**src/rtl/redraw_scheduler_pkg.sv**
```systemverilog
// Shared constants and types for the redraw scheduler slice: move codes,
// FSM state encoding and counter widths.
package redraw_scheduler_pkg;

  localparam int unsigned CODE_W    = 4;
  localparam int unsigned NUM_MOVES = 12;
  localparam int unsigned LVL_W     = 3;
  localparam int unsigned CNT_W     = 15;
  localparam int unsigned COUNT_W   = 16;

  // face*2 + dir, dir 0 = clockwise, 1 = counter-clockwise
  localparam logic [CODE_W-1:0] MV_U_CW  = 4'd0;
  localparam logic [CODE_W-1:0] MV_U_CCW = 4'd1;
  localparam logic [CODE_W-1:0] MV_D_CW  = 4'd2;
  localparam logic [CODE_W-1:0] MV_D_CCW = 4'd3;
  localparam logic [CODE_W-1:0] MV_L_CW  = 4'd4;
  localparam logic [CODE_W-1:0] MV_L_CCW = 4'd5;
  localparam logic [CODE_W-1:0] MV_R_CW  = 4'd6;
  localparam logic [CODE_W-1:0] MV_R_CCW = 4'd7;
  localparam logic [CODE_W-1:0] MV_F_CW  = 4'd8;
  localparam logic [CODE_W-1:0] MV_F_CCW = 4'd9;
  localparam logic [CODE_W-1:0] MV_B_CW  = 4'd10;
  localparam logic [CODE_W-1:0] MV_B_CCW = 4'd11;

  typedef enum logic [2:0] {
    ST_IDLE,
    ST_APPLY,
    ST_SETTLE,
    ST_KICK,
    ST_WAIT_START,
    ST_WAIT_DONE
  } sched_state_e;

  function automatic logic is_legal(input logic [CODE_W-1:0] code);
    return code < CODE_W'(NUM_MOVES);
  endfunction

endpackage

```
**src/rtl/redraw_scheduler_if.sv**
```systemverilog
// Handshake bundle between keyboard decode / drawer (master side) and the
// redraw scheduler (slave side).
interface redraw_scheduler_if;
  import redraw_scheduler_pkg::*;

  logic               move_valid;
  logic [CODE_W-1:0]  move_code;
  logic               move_ready;
  logic               refresh;
  logic               drawer_busy;
  logic               apply_valid;
  logic [CODE_W-1:0]  apply_code;
  logic               redraw;
  logic               sched_busy;
  logic [LVL_W-1:0]   fifo_level;
  logic [COUNT_W-1:0] move_count;
  logic               timeout_err;

  modport master (
    output move_valid, move_code, refresh, drawer_busy,
    input  move_ready, apply_valid, apply_code, redraw, sched_busy,
           fifo_level, move_count, timeout_err
  );

  modport slave (
    input  move_valid, move_code, refresh, drawer_busy,
    output move_ready, apply_valid, apply_code, redraw, sched_busy,
           fifo_level, move_count, timeout_err
  );
endinterface

```
**src/rtl/redraw_scheduler_move_fifo.sv**
```systemverilog
// Small synchronous FIFO holding queued move codes; head is the oldest entry.
module move_fifo #(
  parameter int unsigned WIDTH = 4,
  parameter int unsigned DEPTH = 4,
  parameter int unsigned LVL_W = 3
) (
  input  logic             clk,
  input  logic             reset,
  input  logic             push,
  input  logic [WIDTH-1:0] din,
  input  logic             pop,
  output logic [WIDTH-1:0] head,
  output logic [LVL_W-1:0] level,
  output logic             full,
  output logic             empty
);
  localparam int unsigned PTR_W = $clog2(DEPTH);

  logic [WIDTH-1:0] mem [DEPTH];
  logic [PTR_W-1:0] wr_ptr;
  logic [PTR_W-1:0] rd_ptr;
  logic             do_push;
  logic             do_pop;

  assign full    = (level == LVL_W'(DEPTH));
  assign empty   = (level == '0);
  assign do_push = push & ~full;
  assign do_pop  = pop & ~empty;
  assign head    = mem[rd_ptr];

  // Storage write; contents need no reset since level gates every read.
  always_ff @(posedge clk) begin
    if (do_push) mem[wr_ptr] <= din;
  end

  // Pointer and occupancy tracking.
  always_ff @(posedge clk) begin
    if (reset) begin
      wr_ptr <= '0;
      rd_ptr <= '0;
      level  <= '0;
    end else begin
      if (do_push) wr_ptr <= wr_ptr + PTR_W'(1);
      if (do_pop)  rd_ptr <= rd_ptr + PTR_W'(1);
      level <= level + LVL_W'(do_push) - LVL_W'(do_pop);
    end
  end
endmodule

```
**src/rtl/redraw_scheduler.sv**
```systemverilog
// Redraw scheduler: queues legal move codes, applies one at a time to the
// cube logic, then kicks a full redraw and waits for the drawer to finish so
// the cube state never changes mid-draw. Stand-alone refreshes coalesce.
module redraw_scheduler
  import redraw_scheduler_pkg::*;
#(
  parameter int unsigned FIFO_DEPTH    = 4,
  parameter int unsigned SETTLE_CYC    = 2,
  parameter int unsigned START_TIMEOUT = 16,
  parameter int unsigned DRAW_TIMEOUT  = 32767
) (
  input  logic               clk,
  input  logic               reset,
  redraw_scheduler_if.slave  bus
);
  localparam logic [CNT_W-1:0] SETTLE_LAST = CNT_W'(SETTLE_CYC - 1);
  localparam logic [CNT_W-1:0] START_LAST  = CNT_W'(START_TIMEOUT - 1);
  localparam logic [CNT_W-1:0] DRAW_LAST   = CNT_W'(DRAW_TIMEOUT - 1);

  sched_state_e       state, state_d;
  logic [CNT_W-1:0]   cnt, cnt_d;
  logic               apply_valid_d, redraw_d, timeout_d, pop, push;
  logic [CODE_W-1:0]  head;
  logic [LVL_W-1:0]   level;
  logic               full, empty;
  logic               refresh_pend;
  logic               apply_valid_q, redraw_q, sched_busy_q, timeout_err_q;
  logic [CODE_W-1:0]  apply_code_q;
  logic [COUNT_W-1:0] move_count_q;

  // A full queue refuses pushes even when the FSM pops in the same cycle.
  assign push = bus.move_valid & ~full & is_legal(bus.move_code);

  move_fifo #(
    .WIDTH (CODE_W),
    .DEPTH (FIFO_DEPTH),
    .LVL_W (LVL_W)
  ) u_move_fifo (
    .clk   (clk),
    .reset (reset),
    .push  (push),
    .din   (bus.move_code),
    .pop   (pop),
    .head  (head),
    .level (level),
    .full  (full),
    .empty (empty)
  );

  // Next-state, per-state timer and pulse requests; pulses are registered
  // on the edge that leaves APPLY / KICK.
  always_comb begin
    state_d       = state;
    cnt_d         = (cnt == '1) ? cnt : cnt + CNT_W'(1);
    apply_valid_d = 1'b0;
    redraw_d      = 1'b0;
    timeout_d     = 1'b0;
    pop           = 1'b0;
    unique case (state)
      ST_IDLE: begin
        if (!empty)                            state_d = ST_APPLY;
        else if (refresh_pend && !bus.drawer_busy) state_d = ST_KICK;
      end
      ST_APPLY: begin
        apply_valid_d = 1'b1;
        pop           = 1'b1;
        state_d       = ST_SETTLE;
      end
      ST_SETTLE: begin
        if (cnt >= SETTLE_LAST && !bus.drawer_busy) state_d = ST_KICK;
      end
      ST_KICK: begin
        redraw_d = 1'b1;
        state_d  = ST_WAIT_START;
      end
      ST_WAIT_START: begin
        if (bus.drawer_busy) state_d = ST_WAIT_DONE;
        else if (cnt >= START_LAST) begin
          timeout_d = 1'b1;
          state_d   = ST_IDLE;
        end
      end
      ST_WAIT_DONE: begin
        if (!bus.drawer_busy) state_d = ST_IDLE;
        else if (cnt >= DRAW_LAST) begin
          timeout_d = 1'b1;
          state_d   = ST_IDLE;
        end
      end
      default: state_d = ST_IDLE;
    endcase
    if (state_d != state) cnt_d = '0;
  end

  // State, timer, refresh coalescing and registered outputs.
  always_ff @(posedge clk) begin
    if (reset) begin
      state         <= ST_IDLE;
      cnt           <= '0;
      refresh_pend  <= 1'b0;
      apply_valid_q <= 1'b0;
      apply_code_q  <= '0;
      redraw_q      <= 1'b0;
      sched_busy_q  <= 1'b0;
      move_count_q  <= '0;
      timeout_err_q <= 1'b0;
    end else begin
      state         <= state_d;
      cnt           <= cnt_d;
      refresh_pend  <= bus.refresh | (refresh_pend & ~redraw_d);
      apply_valid_q <= apply_valid_d;
      if (apply_valid_d) apply_code_q <= head;
      redraw_q      <= redraw_d;
      sched_busy_q  <= (state_d != ST_IDLE);
      if (pop) move_count_q <= move_count_q + COUNT_W'(1);
      timeout_err_q <= timeout_err_q | timeout_d;
    end
  end

  assign bus.move_ready  = ~full;
  assign bus.fifo_level  = level;
  assign bus.apply_valid = apply_valid_q;
  assign bus.apply_code  = apply_code_q;
  assign bus.redraw      = redraw_q;
  assign bus.sched_busy  = sched_busy_q;
  assign bus.move_count  = move_count_q;
  assign bus.timeout_err = timeout_err_q;
endmodule

```
**src/flat_wrapper.sv**
```systemverilog
// flat-port wrapper written by rule: the top's interface ports become plain ports
module redraw_scheduler_flat import redraw_scheduler_pkg::*;
#(
  parameter int unsigned FIFO_DEPTH    = 4,
  parameter int unsigned SETTLE_CYC    = 2,
  parameter int unsigned START_TIMEOUT = 16,
  parameter int unsigned DRAW_TIMEOUT  = 32767
)
  (clk, reset, bus_move_valid, bus_move_code, bus_refresh, bus_drawer_busy, bus_move_ready, bus_apply_valid, bus_apply_code, bus_redraw, bus_sched_busy, bus_fifo_level, bus_move_count, bus_timeout_err);
  redraw_scheduler_if bus_i ();
  input  logic clk;
  input  logic reset;
  input wire logic [$bits(bus_i.move_valid)-1:0] bus_move_valid;
  input wire logic [$bits(bus_i.move_code)-1:0] bus_move_code;
  input wire logic [$bits(bus_i.refresh)-1:0] bus_refresh;
  input wire logic [$bits(bus_i.drawer_busy)-1:0] bus_drawer_busy;
  output wire logic [$bits(bus_i.move_ready)-1:0] bus_move_ready;
  output wire logic [$bits(bus_i.apply_valid)-1:0] bus_apply_valid;
  output wire logic [$bits(bus_i.apply_code)-1:0] bus_apply_code;
  output wire logic [$bits(bus_i.redraw)-1:0] bus_redraw;
  output wire logic [$bits(bus_i.sched_busy)-1:0] bus_sched_busy;
  output wire logic [$bits(bus_i.fifo_level)-1:0] bus_fifo_level;
  output wire logic [$bits(bus_i.move_count)-1:0] bus_move_count;
  output wire logic [$bits(bus_i.timeout_err)-1:0] bus_timeout_err;
  assign bus_i.move_valid = bus_move_valid;
  assign bus_i.move_code = bus_move_code;
  assign bus_i.refresh = bus_refresh;
  assign bus_i.drawer_busy = bus_drawer_busy;
  assign bus_move_ready = bus_i.move_ready;
  assign bus_apply_valid = bus_i.apply_valid;
  assign bus_apply_code = bus_i.apply_code;
  assign bus_redraw = bus_i.redraw;
  assign bus_sched_busy = bus_i.sched_busy;
  assign bus_fifo_level = bus_i.fifo_level;
  assign bus_move_count = bus_i.move_count;
  assign bus_timeout_err = bus_i.timeout_err;
  redraw_scheduler #(.FIFO_DEPTH(FIFO_DEPTH), .SETTLE_CYC(SETTLE_CYC), .START_TIMEOUT(START_TIMEOUT), .DRAW_TIMEOUT(DRAW_TIMEOUT)) u_core (.clk(clk), .reset(reset), .bus(bus_i));
endmodule
```
**config.mk**
```make
export PLATFORM = ihp-sg13g2
export DESIGN_NAME = redraw_scheduler_flat
export DESIGN_NICKNAME = d
export VERILOG_FILES = /design/src/rtl/redraw_scheduler_pkg.sv /design/src/rtl/redraw_scheduler_if.sv /design/src/rtl/redraw_scheduler_move_fifo.sv /design/src/rtl/redraw_scheduler.sv /design/src/flat_wrapper.sv
export SDC_FILE = /design/constraint.sdc
export NUM_CORES = 1
export LEC_CHECK = 0
export BUFFER_PORTS_ARGS = -buffer_cell sg13g2_buf_4
export CAP_MARGIN = 20
export CORE_MARGIN = 20
export CORE_UTILIZATION = 40
export CTS_CLUSTER_SIZE = 6
export DETAILED_ROUTE_END_ITERATION = 16
export SYNTH_ARGS = -nofsm -noshare
export SYNTH_HDL_FRONTEND = slang
export SYNTH_SLANG_ARGS = --single-unit
```
**constraint.sdc**
```tcl
create_clock -name clk -period 1.9 [get_ports clk]
set_input_delay 0.285 -clock clk [delete_from_list [all_inputs] [get_ports clk]]
set_output_delay 0.285 -clock clk [all_outputs]
set_load 0.01 [all_outputs]
```
==> flow_summary.rst, run 1 <==
.. list-table::
   :header-rows: 1

   * - Metric
     - Value
   * - Post-Synthesis Mean Instance Area
     - between 15 and 20 um^2
   * - Lkg Pwr
     - around 460 nW
   * - Top cells by count, synth
     - 66 x sg13g2_dfrbpq_1, 33 x sg13g2_nor2_1, 24 x sg13g2_nor3_1
   * - Synthesized flop and latch total
     - 66
   * - CTS resizes
     - 0
   * - Setup violation total in the final timing report
     - 0
   * - H-tree level count
     - 4
   * - Worst hold slack after final layout
     - 0.110 ns
   * - Count of placed standard cells in the final layout, fillers left out
     - approximately 450
   * - First-pass iteration count of the detailed router
     - 4
   * - Worst clock skew on the final layout
     - 0.00756 ns
   * - Sequential Power Share
     - 0.604
   * - Final net count
     - between 400 and 500
   * - Placeable core region
     - 14200 um^2
   * - Power density over the cells
     - between 400 and 500 nW/um^2
   * - Vias after detailed routing
     - ~2500
   * - Number of hold buffers added after cts
     - 0
   * - Vias per std cell
     - between 5 and 6
   * - Maximum number of pins on one net before global-route repair
     - 17
   * - Number of rows created at floorplan
     - 31
   * - Syn Inst Count
     - between 300 and 400
   * - Pins over their slew limit
     - 0
   * - Number of hold-slack violations in the final timing report
     - 0
   * - Width of the chip
     - ~160 um
   * - Maximum fanout encountered on the critical timing path
     - 6
   * - RSZ-0062 raised after global routing
     - no
   * - Number of DRC markers after the initial detailed-route iteration
     - 106
   * - Max rail drop VDD
     - 7.15 mV
   * - CTS clk-pin slew, worst paths
     - around 0.03 ns
   * - Clock latency reported for the late side of the worst-skew pair
     - 0.34 ns
   * - Fraction of final layout cells with drive strength greater than 1
     - 0.131
   * - Critical path data arrival time
     - about 1.7 ns
   * - Maximum count of clock buffers along a single path
     - 2
   * - Kind of cell with the highest combined delay on the critical path
     - simple AND/OR/NAND/NOR gates
   * - Number of max-fanout violations in the final report
     - 1
   * - Series of cell instances along the critical path
     - buf_1 > nor2_1 > a221oi_1 > nor2b_1 > nand2_1 > mux2_1
   * - Area share of the largest cell type after synthesis
     - 0.543
   * - Global-route wire length before repair
     - between 15000 and 20000 um
   * - Syn. warnings
     - 1
   * - Time the worst path needs with I/O delays and setup
     - roughly 1.5 ns
   * - Growth of design area from synthesis to finish
     - 24.1%
   * - Combinational cell fraction of total power
     - 0.098
   * - DRC violation count after routing
     - 0
   * - Antenna Violating Nets Remaining
     - 0
   * - Filler Cell Count
     - 807
   * - Slowest CP cell
     - sg13g2_a221oi_1
   * - Most area-consuming cells after synthesis
     - sg13g2_dfrbpq_1 54%, sg13g2_mux2_1 5.8%, sg13g2_nor2_1 4.0%
   * - Critical path launch point type
     - flop
   * - Height of the chip
     - between 150 and 200 um
   * - Initial antenna violation count
     - 0
   * - Relative max-transition margin
     - 0.846
   * - Cell with the most instances after synthesis
     - sg13g2_dfrbpq_1
   * - Switching share of power
     - 0.182
   * - Largest stage delay on the critical path
     - between 0.3 and 0.4 ns
   * - Root buf cell
     - sg13g2_buf_4
   * - Count of placed standard cells including taps
     - approximately 420
   * - WS Path Type
     - flop to flop
   * - Number of sinks on the clock net
     - 66
   * - Area leader, netlist
     - sg13g2_dfrbpq_1
   * - Sequential fraction of the synthesis area
     - 0.543
   * - Global router's overall resource usage
     - 0.0537
   * - Fraction of the cycle the final worst path needs
     - 0.784
   * - CTS tree
     - built
   * - Taps Inserted
     - 0
   * - Total Routed Length
     - 9620 um
   * - Area of the die
     - about 26000 um^2
   * - Netlist Area Pre-Place
     - 5950 um^2
   * - Number of maximum-capacitance constraint violations
     - 0
   * - Clock buffers created by TritonCTS
     - 17
   * - Buffering stage count on the worst path with inverters included
     - 1
   * - Internal cell power
     - 2.92 mW
   * - Aggregate negative setup slack
     - 0 ns
   * - Netlist cell types
     - 31
   * - Max Clock Freq
     - approximately 670 MHz
   * - Estimated wirelength of the detail-placed design
     - about 7300 um
   * - Clock power share
     - 0.297
   * - Post-CTS repair timing setup buffer count
     - 0
   * - Vias in the first global route
     - roughly 2600
   * - Net switching power
     - roughly 650 uW
   * - Leftover overflow at the end of global routing
     - 0
   * - Weighted congestion at the end of routability-driven global placement
     - ~0.50
   * - Inserted Diodes
     - 0
   * - Critical Path End Type
     - flop
   * - Starting Density
     - 0.418
   * - I/O Pins
     - 37
   * - PortBufs
     - 36
   * - Data required time of the critical path
     - around 2.1 ns
   * - Post-detailed-route wirelength per cell
     - 21.3 um
   * - Violated checks
     - max-fanout violations
   * - Status
     - complete, but fails checks
   * - Worst min path class
     - input port to flop
   * - Flip-flop cell with the highest count after synthesis
     - sg13g2_dfrbpq_1
   * - Worst-margin pin slew
     - around 0.39 ns
## power groups by stage
stage / logic, mW / clock network, mW / registers, mW
after detailed placement: 0.350 / 0 / 2.18
after floorplan: 0.260 / 0 / 2.16
after global routing: 0.388 / 1.15 / 2.17
after global placement: 0.344 / 0 / 2.17
final: 0.350 / 1.06 / 2.16
after CTS: 0.353 / 1.09 / 2.16
## registers in the layout (all words and copies together), names as in the netlist
name and count:
u_core.u_move_fifo.rd_ptr 2, u_core.bus.move_count 16, u_core.cnt 15, u_core.bus.apply_code 4
u_core.bus.redraw 1, u_core.bus.apply_valid 1, u_core.bus.sched_busy 1, u_core.state 3
u_core.bus.timeout_err 1, u_core.u_move_fifo.wr_ptr 2, u_core.u_move_fifo.level 3, u_core.u_move_fifo.mem 16
u_core.refresh_pend 1
## routing by layer
layer	routed length [um]	track usage
Metal2	5430	0.140
Metal3	4100	0.0818
Metal4	91	0
Metal5	0	0
## metrics by stage
step	utilization	setup slack (ns)	instance area (um^2)	power [mW]
final	0.519	0.410	7390	3.57
after global routing	0.519	0.266	7390	3.70
after CTS	0.519	0.394	7390	3.60
after detailed placement	0.486	0.411	6920	2.53
after global placement	0.486	0.478	6920	2.52
after floorplan	-	0.673	6430	2.42
## final timing paths
check                                                 start                      endpoint  slack, ns  depth (start not counted)
worst max-delay path            u_core.u_move_fifo.level[0]  u_core.u_move_fifo.mem[2][0]       0.41                          6
worst min-delay path                                  reset        u_core.bus.timeout_err       0.11                          2
worst max register to register  u_core.u_move_fifo.level[0]  u_core.u_move_fifo.mem[2][0]       0.41                          6
worst min register to register     u_core.bus.apply_code[1]      u_core.bus.apply_code[1]       0.31                          2
## final cells by class
type | instances | area, um^2 | area share
flip-flops and latches | 66 | 3230 | 0.438
multi-input cells | 226 | 2510 | 0.340
repair buffers | 50 | 628 | 0.0849
tie cells | 66 | 479 | 0.0648
clock buffers | 17 | 392 | 0.0530
clock inverters | 14 | 76.2 | 0.0103
inverters | 13 | 70.8 | 0.00958
## layout by cell type (no fill, tap or decap), types with 3 or more instances in the layout
cell type	netlist	layout
sg13g2_mux4_1	4	4
sg13g2_nor2b_1	7	7
sg13g2_xor2_1	12	12
sg13g2_nor2_1	33	33
sg13g2_nand4_1	9	9
sg13g2_nand3b_1	3	3
sg13g2_and2_1	8	8
sg13g2_dfrbpq_1	66	66
sg13g2_and3_1	6	6
sg13g2_buf_8	2	16
sg13g2_buf_4	0	37
sg13g2_nor3_1	24	24
sg13g2_o21ai_1	7	7
sg13g2_tiehi	1	66
sg13g2_a21oi_1	15	15
sg13g2_inv_1	13	27
sg13g2_xnor2_1	13	13
sg13g2_nand3_1	16	16
sg13g2_buf_1	8	12
sg13g2_nor4_1	11	11
sg13g2_mux2_1	19	19
sg13g2_or2_1	3	3
sg13g2_nand2_1	19	19
sg13g2_nand2b_1	7	7
## worst register-to-register path: cells and delay by family, from the launching register on
kind | cells | stage delay (ns)
simple gates | 3 | 0.48
compound gates | 1 | 0.33
flops | 1 | 0.23
buf+inv | 1 | 0.15
mux | 1 | 0.18
## cell families after synthesis
family	after synthesis	synth area share
and+or+nand+nor	154	0.239
other	1	0.00122
muxes	23	0.0835
DFF	66	0.543
AOI/OAI and AO/OA	24	0.0378
buffers and inverters	26	0.0341
xor gates and xnor gates	25	0.0609
Power figures use the tool's default switching activity.
==> inputs of run 2 (changes only) <==
==> constraint.sdc (replaced) <==
create_clock -name clk -period 1.2 [get_ports clk]
set_input_delay 0.18 -clock clk [delete_from_list [all_inputs] [get_ports clk]]
set_output_delay 0.18 -clock clk [all_outputs]
set_load 0.01 [all_outputs]
==> run 2 against run 1 <==
Net effect: the run ends with max-fanout violations, negative setup slack unresolved; final cell count up 12%; power is 64% higher; non-clock buffer count rose by 55; first-iteration DRC count up 2.8%; register-to-register slack got worse by 0.43 ns; sequential share of layout area is 3.5 points lower; clock skew down 0.0037 ns; flip-flop and latch count did not move; cell area rose by 9.5%; setup slack worse by 0.43 ns; critical path depth rose by 1; routed wire length up 13%.
==> flow_summary.rst, run 2 (synthesis gave the netlist of run 1 again) <==
.. list-table::
   :header-rows: 1

   * - Metric
     - Value
   * - Critical Path End Type
     - flop
   * - Area of the die
     - 26200 um^2 (unchanged)
   * - DRC violation count after routing
     - 0 (unchanged)
   * - Clock latency reported for the late side of the worst-skew pair
     - 0.34 ns (about the same)
   * - Worst setup margin
     - -0.0227 ns (-0.433 ns)
   * - Inserted Diodes
     - 0 (unchanged)
   * - Aggregate negative setup slack
     - -0.0604 ns (-0.0604 ns)
   * - Placeable core region
     - 14200 um^2 (unchanged)
   * - Critical path launch point type
     - flop
   * - Net switching power
     - 1.13 mW (+73%)
   * - Post-place setup slack
     - -0.0526 ns (-0.464 ns)
   * - Final core utilization
     - 0.569 (+0.0492)
   * - PortBufs
     - 36 (unchanged)
   * - Fraction of the cycle the final worst path needs
     - 1.02 (+0.235)
   * - Number of sinks on the clock net
     - 66 (unchanged)
   * - Number of hold-slack violations in the final timing report
     - 0 (unchanged)
   * - Clock buffers created by TritonCTS
     - 17 (unchanged)
   * - WS Path Type
     - flop to flop
   * - Status
     - complete, but fails checks
   * - CTS tree
     - built
   * - Top library cells by usage in the layout, fill and taps aside
     - 66 x sg13g2_tiehi, 55 x sg13g2_dfrbpq_1, 53 x sg13g2_buf_1, 39 x sg13g2_buf_4, 32 x sg13g2_nor2_1
   * - Post-detailed-route wirelength per cell
     - 21.5 um (+1.1%)
   * - Vias after detailed routing
     - 2697 (+9.1%)
   * - Max Clock Freq
     - 818 MHz (+22%)
   * - Number of DRC markers after the initial detailed-route iteration
     - 109 (+2.8%)
   * - Fraction of final layout cells with drive strength greater than 1
     - 0.215 (+0.0845)
   * - Width of the chip
     - 162 um (unchanged)
   * - Combinational cell fraction of total power
     - 0.128 (+0.030)
   * - Pins over their slew limit
     - 0 (unchanged)
   * - Filler Cell Count
     - 782 (-3.1%)
   * - Maximum number of pins on one net before global-route repair
     - 17 (unchanged)
   * - Sequential Power Share
     - 0.581 (-0.023)
   * - Switching share of power
     - 0.192 (+0.00995)
   * - Critical path data arrival time
     - 1.42 ns (-0.29 ns)
   * - Hold Crit Depth
     - 3 (+1)
   * - Worst hold slack after final layout
     - 0.0229 ns (-0.0876 ns)
   * - Root buf cell
     - sg13g2_buf_4
   * - Total Routed Length
     - 10900 um (+13%)
   * - Max rail drop VDD
     - 8.99 mV (+26%)
   * - Time the worst path needs with I/O delays and setup
     - 1.22 ns (-0.267 ns)
   * - First-pass iteration count of the detailed router
     - 4 (unchanged)
   * - Leftover overflow at the end of global routing
     - 0 (unchanged)
   * - Worst min-delay path startpoint
     - bus_refresh
   * - Vias per std cell
     - 5.32 (-2.7%)
   * - Starting Density
     - 0.418 (unchanged)
   * - Worst-margin pin slew
     - 0.248 ns (-0.137 ns)
   * - Global router's overall resource usage
     - 0.0578 (+0.00405)
   * - Final net count
     - 504 (+12%)
   * - Maximum fanout encountered on the critical timing path
     - 4 (-2)
   * - I/O Pins
     - 37 (unchanged)
   * - Growth of design area from synthesis to finish
     - 35.9%
   * - Vias in the first global route
     - 2865 (+11%)
   * - Worst min path class
     - input port to flop
   * - Clock power share
     - 0.291 (-0.006)
   * - Power density over the cells
     - 724 nW/um^2 (+50%)
   * - Lkg Pwr
     - 428 nW (-7.8%)
   * - Leading cell type in the layout, fill and taps excluded
     - sg13g2_tiehi
   * - Setup slack, reg-to-reg
     - -0.02 ns (-0.43 ns)
   * - Initial antenna violation count
     - 0 (unchanged)
   * - Height of the chip
     - 162 um (unchanged)
   * - Antenna Violating Nets Remaining
     - 0 (unchanged)
   * - RSZ-0062 raised after global routing
     - yes
   * - CTS clk-pin slew, worst paths
     - 0.04 ns (about the same)
   * - Hold Path Sink
     - u_core.refresh_pend
   * - Worst r2r src
     - u_core.cnt[14]
   * - Estimated wirelength of the detail-placed design
     - 7910 um (+7.8%)
   * - Relative max-transition margin
     - 0.901 (+0.0546)
   * - Data required time of the critical path
     - 1.40 ns (-0.72 ns)
   * - Maximum count of clock buffers along a single path
     - 2 (unchanged)
   * - Violated checks
     - max-fanout violations, negative setup slack
   * - Number of maximum-capacitance constraint violations
     - 0 (unchanged)
   * - Internal cell power
     - 4.73 mW (+62%)
   * - Global-route wire length before repair
     - 17000 um (+7.0%)
   * - Weighted congestion at the end of routability-driven global placement
     - 0.498 (-0.80%)
   * - Setup violation total in the final timing report
     - 5 (+5)
   * - Taps Inserted
     - 0 (unchanged)
   * - Number of rows created at floorplan
     - 31 (unchanged)
   * - Worst reg2reg path endpoint
     - u_core.cnt[13]
   * - Number of max-fanout violations in the final report
     - 1 (unchanged)
   * - H-tree level count
     - 4 (unchanged)
   * - Worst clock skew on the final layout
     - 0.00381 ns (-0.00375 ns)
   * - Worst R2R Path Depth
     - 7 (+1)
-- run 2: layer usage --
metal | vias to the layer above | wire [um] | global-route usage
Metal1 | 1465 | - | -
Metal2 | 1181 | 6270 | 0.151
Metal3 | 49 | 4380 | 0.0874
Metal4 | 2 | 238 | 0.000174
Metal5 | - | 18 | 0
-- run 2: power groups by stage --
stage | Combinational [mW] | Clock, mW | Sequential [mW]
floorplan | 0.413 | 0 | 3.41
global placement | 0.653 | 0 | 3.42
detailed placement | 0.661 | 0 | 3.43
CTS | 0.689 | 1.74 | 3.40
global route | 0.826 | 1.84 | 3.42
finish | 0.753 | 1.70 | 3.40
-- run 2: what timing repair did --
action                     4_1_cts  5_1_grt
hold endpoints to repair         1        0
setup buffers                    4        8
resized for setup                5       41
hold buffers                     1        0
setup endpoints to repair       13       35
pin swaps                        3       12
-- run 2: critical path, stage by stage, from the launching register on --
cell             delay (ns)
sg13g2_dfrbpq_2        0.20
sg13g2_nor4_2          0.15
sg13g2_buf_2           0.12
sg13g2_nand4_1         0.17
sg13g2_a21oi_2         0.12
sg13g2_nor3_2          0.08
sg13g2_buf_2           0.11
sg13g2_nor4_2          0.14
-- run 2: layout make-up --
cell class	instances	area, um^2	area share
multi-input combinational	226	2710	0.334
tie	66	479	0.0592
sequential	66	3250	0.402
inverter	13	70.8	0.00875
clock inverter	14	76.2	0.00942
clock buffer	17	392	0.0484
timing repair buffer	105	1110	0.138
-- run 2: how the worst max path moves through the flow --
stage	from	endpoint	slack, ns	cells after the start
finish	u_core.cnt[14]	u_core.cnt[13]	-0.02	7
global route	u_core.cnt[14]	u_core.cnt[13]	-0.1	7
CTS	u_core.cnt[11]	u_core.cnt[12]	0.005	7
detailed placement	u_core.cnt[1]	u_core.cnt[13]	-0.05	6
global placement	u_core.cnt[11]	u_core.cnt[13]	-0.04	7
floorplan	u_core.cnt[7]	u_core.cnt[10]	-0.002	6
-- run 2: per-stage QoR --
| stage | cells | total power [mW] | instance area (um^2) |
|---|---|---|---|
| 6_report | 507 | 5.86 | 8090 |
| 5_1_grt | 507 | 6.08 | 8090 |
| 4_1_cts | 502 | 5.83 | 7840 |
| 3_5_place_dp | 466 | 4.09 | 7290 |
| 3_3_place_gp | 466 | 4.08 | 7290 |
| 2_1_floorplan | 384 | 3.83 | 6430 |
==> inputs of run 3 (changes only) <==
--- a/config.mk
+++ b/config.mk
@@ -11,6 +11,8 @@
 export CORE_UTILIZATION = 40
 export CTS_CLUSTER_SIZE = 6
 export DETAILED_ROUTE_END_ITERATION = 16
+export RECOVER_POWER = 100
 export SYNTH_ARGS = -nofsm -noshare
 export SYNTH_HDL_FRONTEND = slang
+export SYNTH_HIERARCHICAL = 1
 export SYNTH_SLANG_ARGS = --single-unit
==> run 3 against run 2 <==
Net effect: the run ends with max-fanout violations unresolved; register-to-register slack gained 0.04 ns; via count increased by 0.11%; die area increased by 2.0%; combinational power shrank 23%; maximum frequency is 3.1% higher; area after synthesis increased by 2.7%; power shrank 1.7%; largest cell class unchanged.
==> flow_summary.rst, run 3 <==
.. list-table::
   :header-rows: 1

   * - Metric
     - Value
   * - Leftover overflow at the end of global routing
     - 0 (unchanged)
   * - Area share of the largest cell type after synthesis
     - 0.545 (+0.00185)
   * - Netlist Area Pre-Place
     - 6110 um^2 (+2.7%)
   * - Vias per std cell
     - 5.19 (-2.4%)
   * - Time the worst path needs with I/O delays and setup
     - 1.19 ns (-0.0364 ns)
   * - Maximum fanout encountered on the critical timing path
     - 8 (+4)
   * - Synthesized flop and latch total
     - 68 (+3.0%)
   * - Power density over the cells
     - 697 nW/um^2 (-3.7%)
   * - Sequential Power Share
     - 0.600 (+0.019)
   * - Pins over their slew limit
     - 0 (unchanged)
   * - Number of max-fanout violations in the final report
     - 1 (unchanged)
   * - Number of hold buffers added after cts
     - 0 (-1)
   * - Sequential fraction of the synthesis area
     - 0.545 (+0.00185)
   * - Vias in the first global route
     - 2802 (-2.2%)
   * - I/O Pins
     - 37 (unchanged)
   * - H-tree level count
     - 4 (unchanged)
   * - Internal cell power
     - 4.77 mW (+0.76%)
   * - Leading cell type in the layout, fill and taps excluded
     - sg13g2_tiehi
   * - Metal4 wire len
     - 194 um (-18%)
   * - RSZ-0062 raised after global routing
     - yes
   * - Clock latency reported for the late side of the worst-skew pair
     - 0.33 ns (about the same)
   * - Worst r2r src
     - u_core/cnt[5]
   * - Post-Synthesis Mean Instance Area
     - 18.6 um^2 (-0.14%)
   * - Largest stage delay on the critical path
     - 0.20 ns (about the same)
   * - Number of maximum-capacitance constraint violations
     - 0 (unchanged)
   * - Most area-consuming cells after synthesis
     - sg13g2_dfrbpq_1 54%, sg13g2_nor2_1 6.2%, sg13g2_mux2_1 5.6%
   * - Top cells by count, synth
     - 68 x sg13g2_dfrbpq_1, 52 x sg13g2_nor2_1, 20 x sg13g2_nand2_1
   * - Syn. warnings
     - 5 (+4)
   * - Estimated wirelength of the detail-placed design
     - 7500 um (-5.2%)
   * - Net switching power
     - 992 uW (-12%)
   * - Worst reg2reg path endpoint
     - u_core/cnt[3]
   * - Critical path launch point type
     - flop
   * - Worst clock skew on the final layout
     - 0.00523 ns (+0.00142 ns)
   * - Area leader, netlist
     - sg13g2_dfrbpq_1
   * - Fraction of the cycle the final worst path needs
     - 0.989 (-0.0303)
   * - Post-DP Area
     - 7420 um^2 (+1.8%)
   * - Root buf cell
     - sg13g2_buf_4
   * - WS Path Type
     - flop to flop
   * - Final core utilization
     - 0.571 (+0.00295)
   * - Worst setup margin
     - 0.0136 ns (+0.0364 ns)
   * - Worst setup path end
     - u_core/cnt[3]
   * - Data required time of the critical path
     - 1.41 ns (about the same)
   * - Area of the die
     - 26800 um^2 (+2.0%)
   * - Width of the chip
     - 164 um (+1.0%)
   * - Worst setup path start
     - u_core/cnt[5]
   * - Placeable core region
     - 14500 um^2 (+1.6%)
   * - First-pass iteration count of the detailed router
     - 4 (unchanged)
   * - Slowest CP cell
     - sg13g2_dfrbpq_1
   * - Critical Path End Type
     - flop
   * - Count of placed standard cells including taps
     - 469 (+0.64%)
   * - Relative max-transition margin
     - 0.913 (+0.0118)
   * - Worst-margin pin slew
     - 0.219 ns (-0.0295 ns)
   * - Worst path most repeated cell
     - sg13g2_buf_8
   * - Cell with the most instances after synthesis
     - sg13g2_dfrbpq_1
   * - Lkg Pwr
     - 428 nW (about the same)
   * - Area of combinational cells with multiple inputs
     - 2780 um^2 (+2.7%)
   * - Area occupied by registers
     - 3350 um^2 (+2.9%)
   * - Series of cell instances along the critical path
     - nor3_1 > nand4_1 > a221oi_1 > o21ai_1 > buf_8 > buf_8 > nor2_1
   * - Maximum number of pins on one net before global-route repair
     - 17 (unchanged)
   * - Height of the chip
     - 164 um (+1.0%)
   * - Worst min path class
     - input port to flop
   * - Fraction of final layout cells with drive strength greater than 1
     - 0.163 (-0.0515)
   * - Initial antenna violation count
     - 0 (unchanged)
   * - Max Clock Freq
     - 843 MHz (+3.1%)
   * - Post-place setup slack
     - -0.0457 ns (+0.00689 ns)
   * - Clock power share
     - 0.298 (+0.007)
   * - Inserted Diodes
     - 0 (unchanged)
   * - Setup slack, reg-to-reg
     - 0.01 ns (+0.04 ns)
   * - Global-route wire length before repair
     - 16400 um (-3.4%)
   * - Worst R2R Path Depth
     - 7 (unchanged)
   * - Status
     - complete, but fails checks
   * - Combinational cell fraction of total power
     - 0.101 (-0.027)
   * - Length of routed Metal3 wiring
     - 4340 um (-0.98%)
   * - Total power draw
     - 5.76 mW (-1.7%)
   * - Number of DRC markers after the initial detailed-route iteration
     - 142 (+30%)
   * - Maximum count of clock buffers along a single path
     - 2 (unchanged)
   * - DRC violation count after routing
     - 0 (unchanged)
   * - Post-detailed-route wirelength per cell
     - 20.0 um (-7.3%)
   * - Number of rows created at floorplan
     - 31 (unchanged)
   * - Critical path data arrival time
     - 1.39 ns (-0.03 ns)
   * - Number of hold-slack violations in the final timing report
     - 0 (unchanged)
   * - Max rail drop VDD
     - 10.0 mV (+12%)
   * - Taps Inserted
     - 0 (unchanged)
   * - Setup violation total in the final timing report
     - 0 (-5)
   * - Global router's overall resource usage
     - 0.0533 (-0.00447)
   * - PortBufs
     - 36 (unchanged)
   * - Top library cells by usage in the layout, fill and taps aside
     - 68 x sg13g2_tiehi, 66 x sg13g2_buf_1, 59 x sg13g2_dfrbpq_1, 43 x sg13g2_nor2_1, 24 x sg13g2_buf_8
   * - Weighted congestion at the end of routability-driven global placement
     - 0.480 (-3.6%)
   * - Count of placed standard cells in the final layout, fillers left out
     - 520 (+2.6%)
   * - Worst hold slack after final layout
     - 0.0214 ns (-0.00149 ns)
   * - Length of routed wiring on Metal2
     - 5840 um (-6.8%)
   * - Antenna Violating Nets Remaining
     - 0 (unchanged)
   * - Starting Density
     - 0.423 (+0.00453)
   * - Final net count
     - 516 (+2.4%)
   * - Number of sinks on the clock net
     - 68 (+3.0%)
   * - Flip-flop cell with the highest count after synthesis
     - sg13g2_dfrbpq_1
   * - Netlist cell types
     - 31 (unchanged)
   * - Violated checks
     - max-fanout violations
   * - Aggregate negative setup slack
     - 0 ns (+0.0604 ns)
   * - Clock buffers created by TritonCTS
     - 17 (unchanged)
   * - Growth of design area from synthesis to finish
     - 35.1%
   * - Syn Inst Count
     - 328 (+2.8%)
   * - CTS clk-pin slew, worst paths
     - 0.03 ns (about the same)
   * - Switching share of power
     - 0.172 (-0.0202)
   * - Vias after detailed routing
     - 2700 (+0.11%)
   * - Total Routed Length
     - 10400 um (-4.9%)
   * - Design Area, Final
     - 8260 um^2 (+2.1%)
   * - Filler Cell Count
     - 791 (+1.2%)
   * - CTS tree
     - built
run 3: cell types whose count changed in the layout (fill, tap and decap cells not counted), moves of 6 or more:
cell | previous run | this run
sg13g2_buf_4 | 39 | 12
sg13g2_buf_1 | 53 | 66
sg13g2_dlygate4sd2_1 | 0 | 13
sg13g2_nor2_1 | 32 | 43
sg13g2_nor2_2 | 1 | 9
sg13g2_nor3_2 | 13 | 5
sg13g2_buf_2 | 10 | 3
sg13g2_and2_1 | 8 | 2
sg13g2_inv_1 | 27 | 21
run 3: worst max-delay path: cells and delay by family (launching register included):
kind | cells | cell delay, ns
DFF | 1 | 0.20
and+or+nand+nor | 3 | 0.39
buffers and inverters | 2 | 0.20
AOI/OAI and AO/OA | 2 | 0.28
run 3: worst min-delay path by stage:
stage	startpoint	to	slack (ns)	cells past startpoint
after floorplan	reset	u_core/u_move_fifo/level[0]	0.23	1
after global placement	u_core/bus.apply_code[0]	u_core/bus.apply_code[0]	0.29	2
after global routing	bus_refresh	u_core/refresh_pend	0.0002	3
final	bus_refresh	u_core/refresh_pend	0.02	3
after detailed placement	u_core/bus.apply_code[2]	u_core/bus.apply_code[2]	0.29	2
after CTS	bus_refresh	u_core/refresh_pend	0.01	3
run 3: repair_timing:
action | in CTS | in global routing
setup endpoints to repair | 15 | 45
hold endpoints to repair | 0 | 0
resized for setup | 3 | 44
setup buffers | 3 | 17
pin swaps | 2 | 24
run 3: final cells by class:
cell class | count | share of cell area
clock buffer | 20 | 0.0501
inverter | 11 | 0.00813
multi-input combinational | 240 | 0.336
clock inverter | 12 | 0.00791
timing repair buffer | 101 | 0.133
tie | 68 | 0.0597
sequential | 68 | 0.405
run 3: cells by family (layout without fill, tap and decap cells):
group / Yosys count / count (layout) / synth area share
compound gates: 27 / 27 / 0.0424
xor+xnor: 28 / 28 / 0.0665
buf+inv: 18 / 144 / 0.0237
flops: 68 / 68 / 0.545
mux: 23 / 23 / 0.0813
other cells: 2 / 68 / 0.00237
simple gates: 162 / 162 / 0.239
run 3: power groups by stage:
stage	combinational, mW	clock [mW]	sequential [mW]
after floorplan	0.326	0	3.47
after global placement	0.470	0	3.49
after detailed placement	0.477	0	3.49
after CTS	0.489	1.77	3.46
after global routing	0.639	1.86	3.48
final	0.583	1.72	3.46
run 3: routing by layer:
metal	part of all wire	track usage	vias to the layer above
Metal1	-	-	1498
Metal2	0.56	0.136	1167
Metal3	0.42	0.0837	35
Metal4	0.019	0	0
Metal5	0	0	-
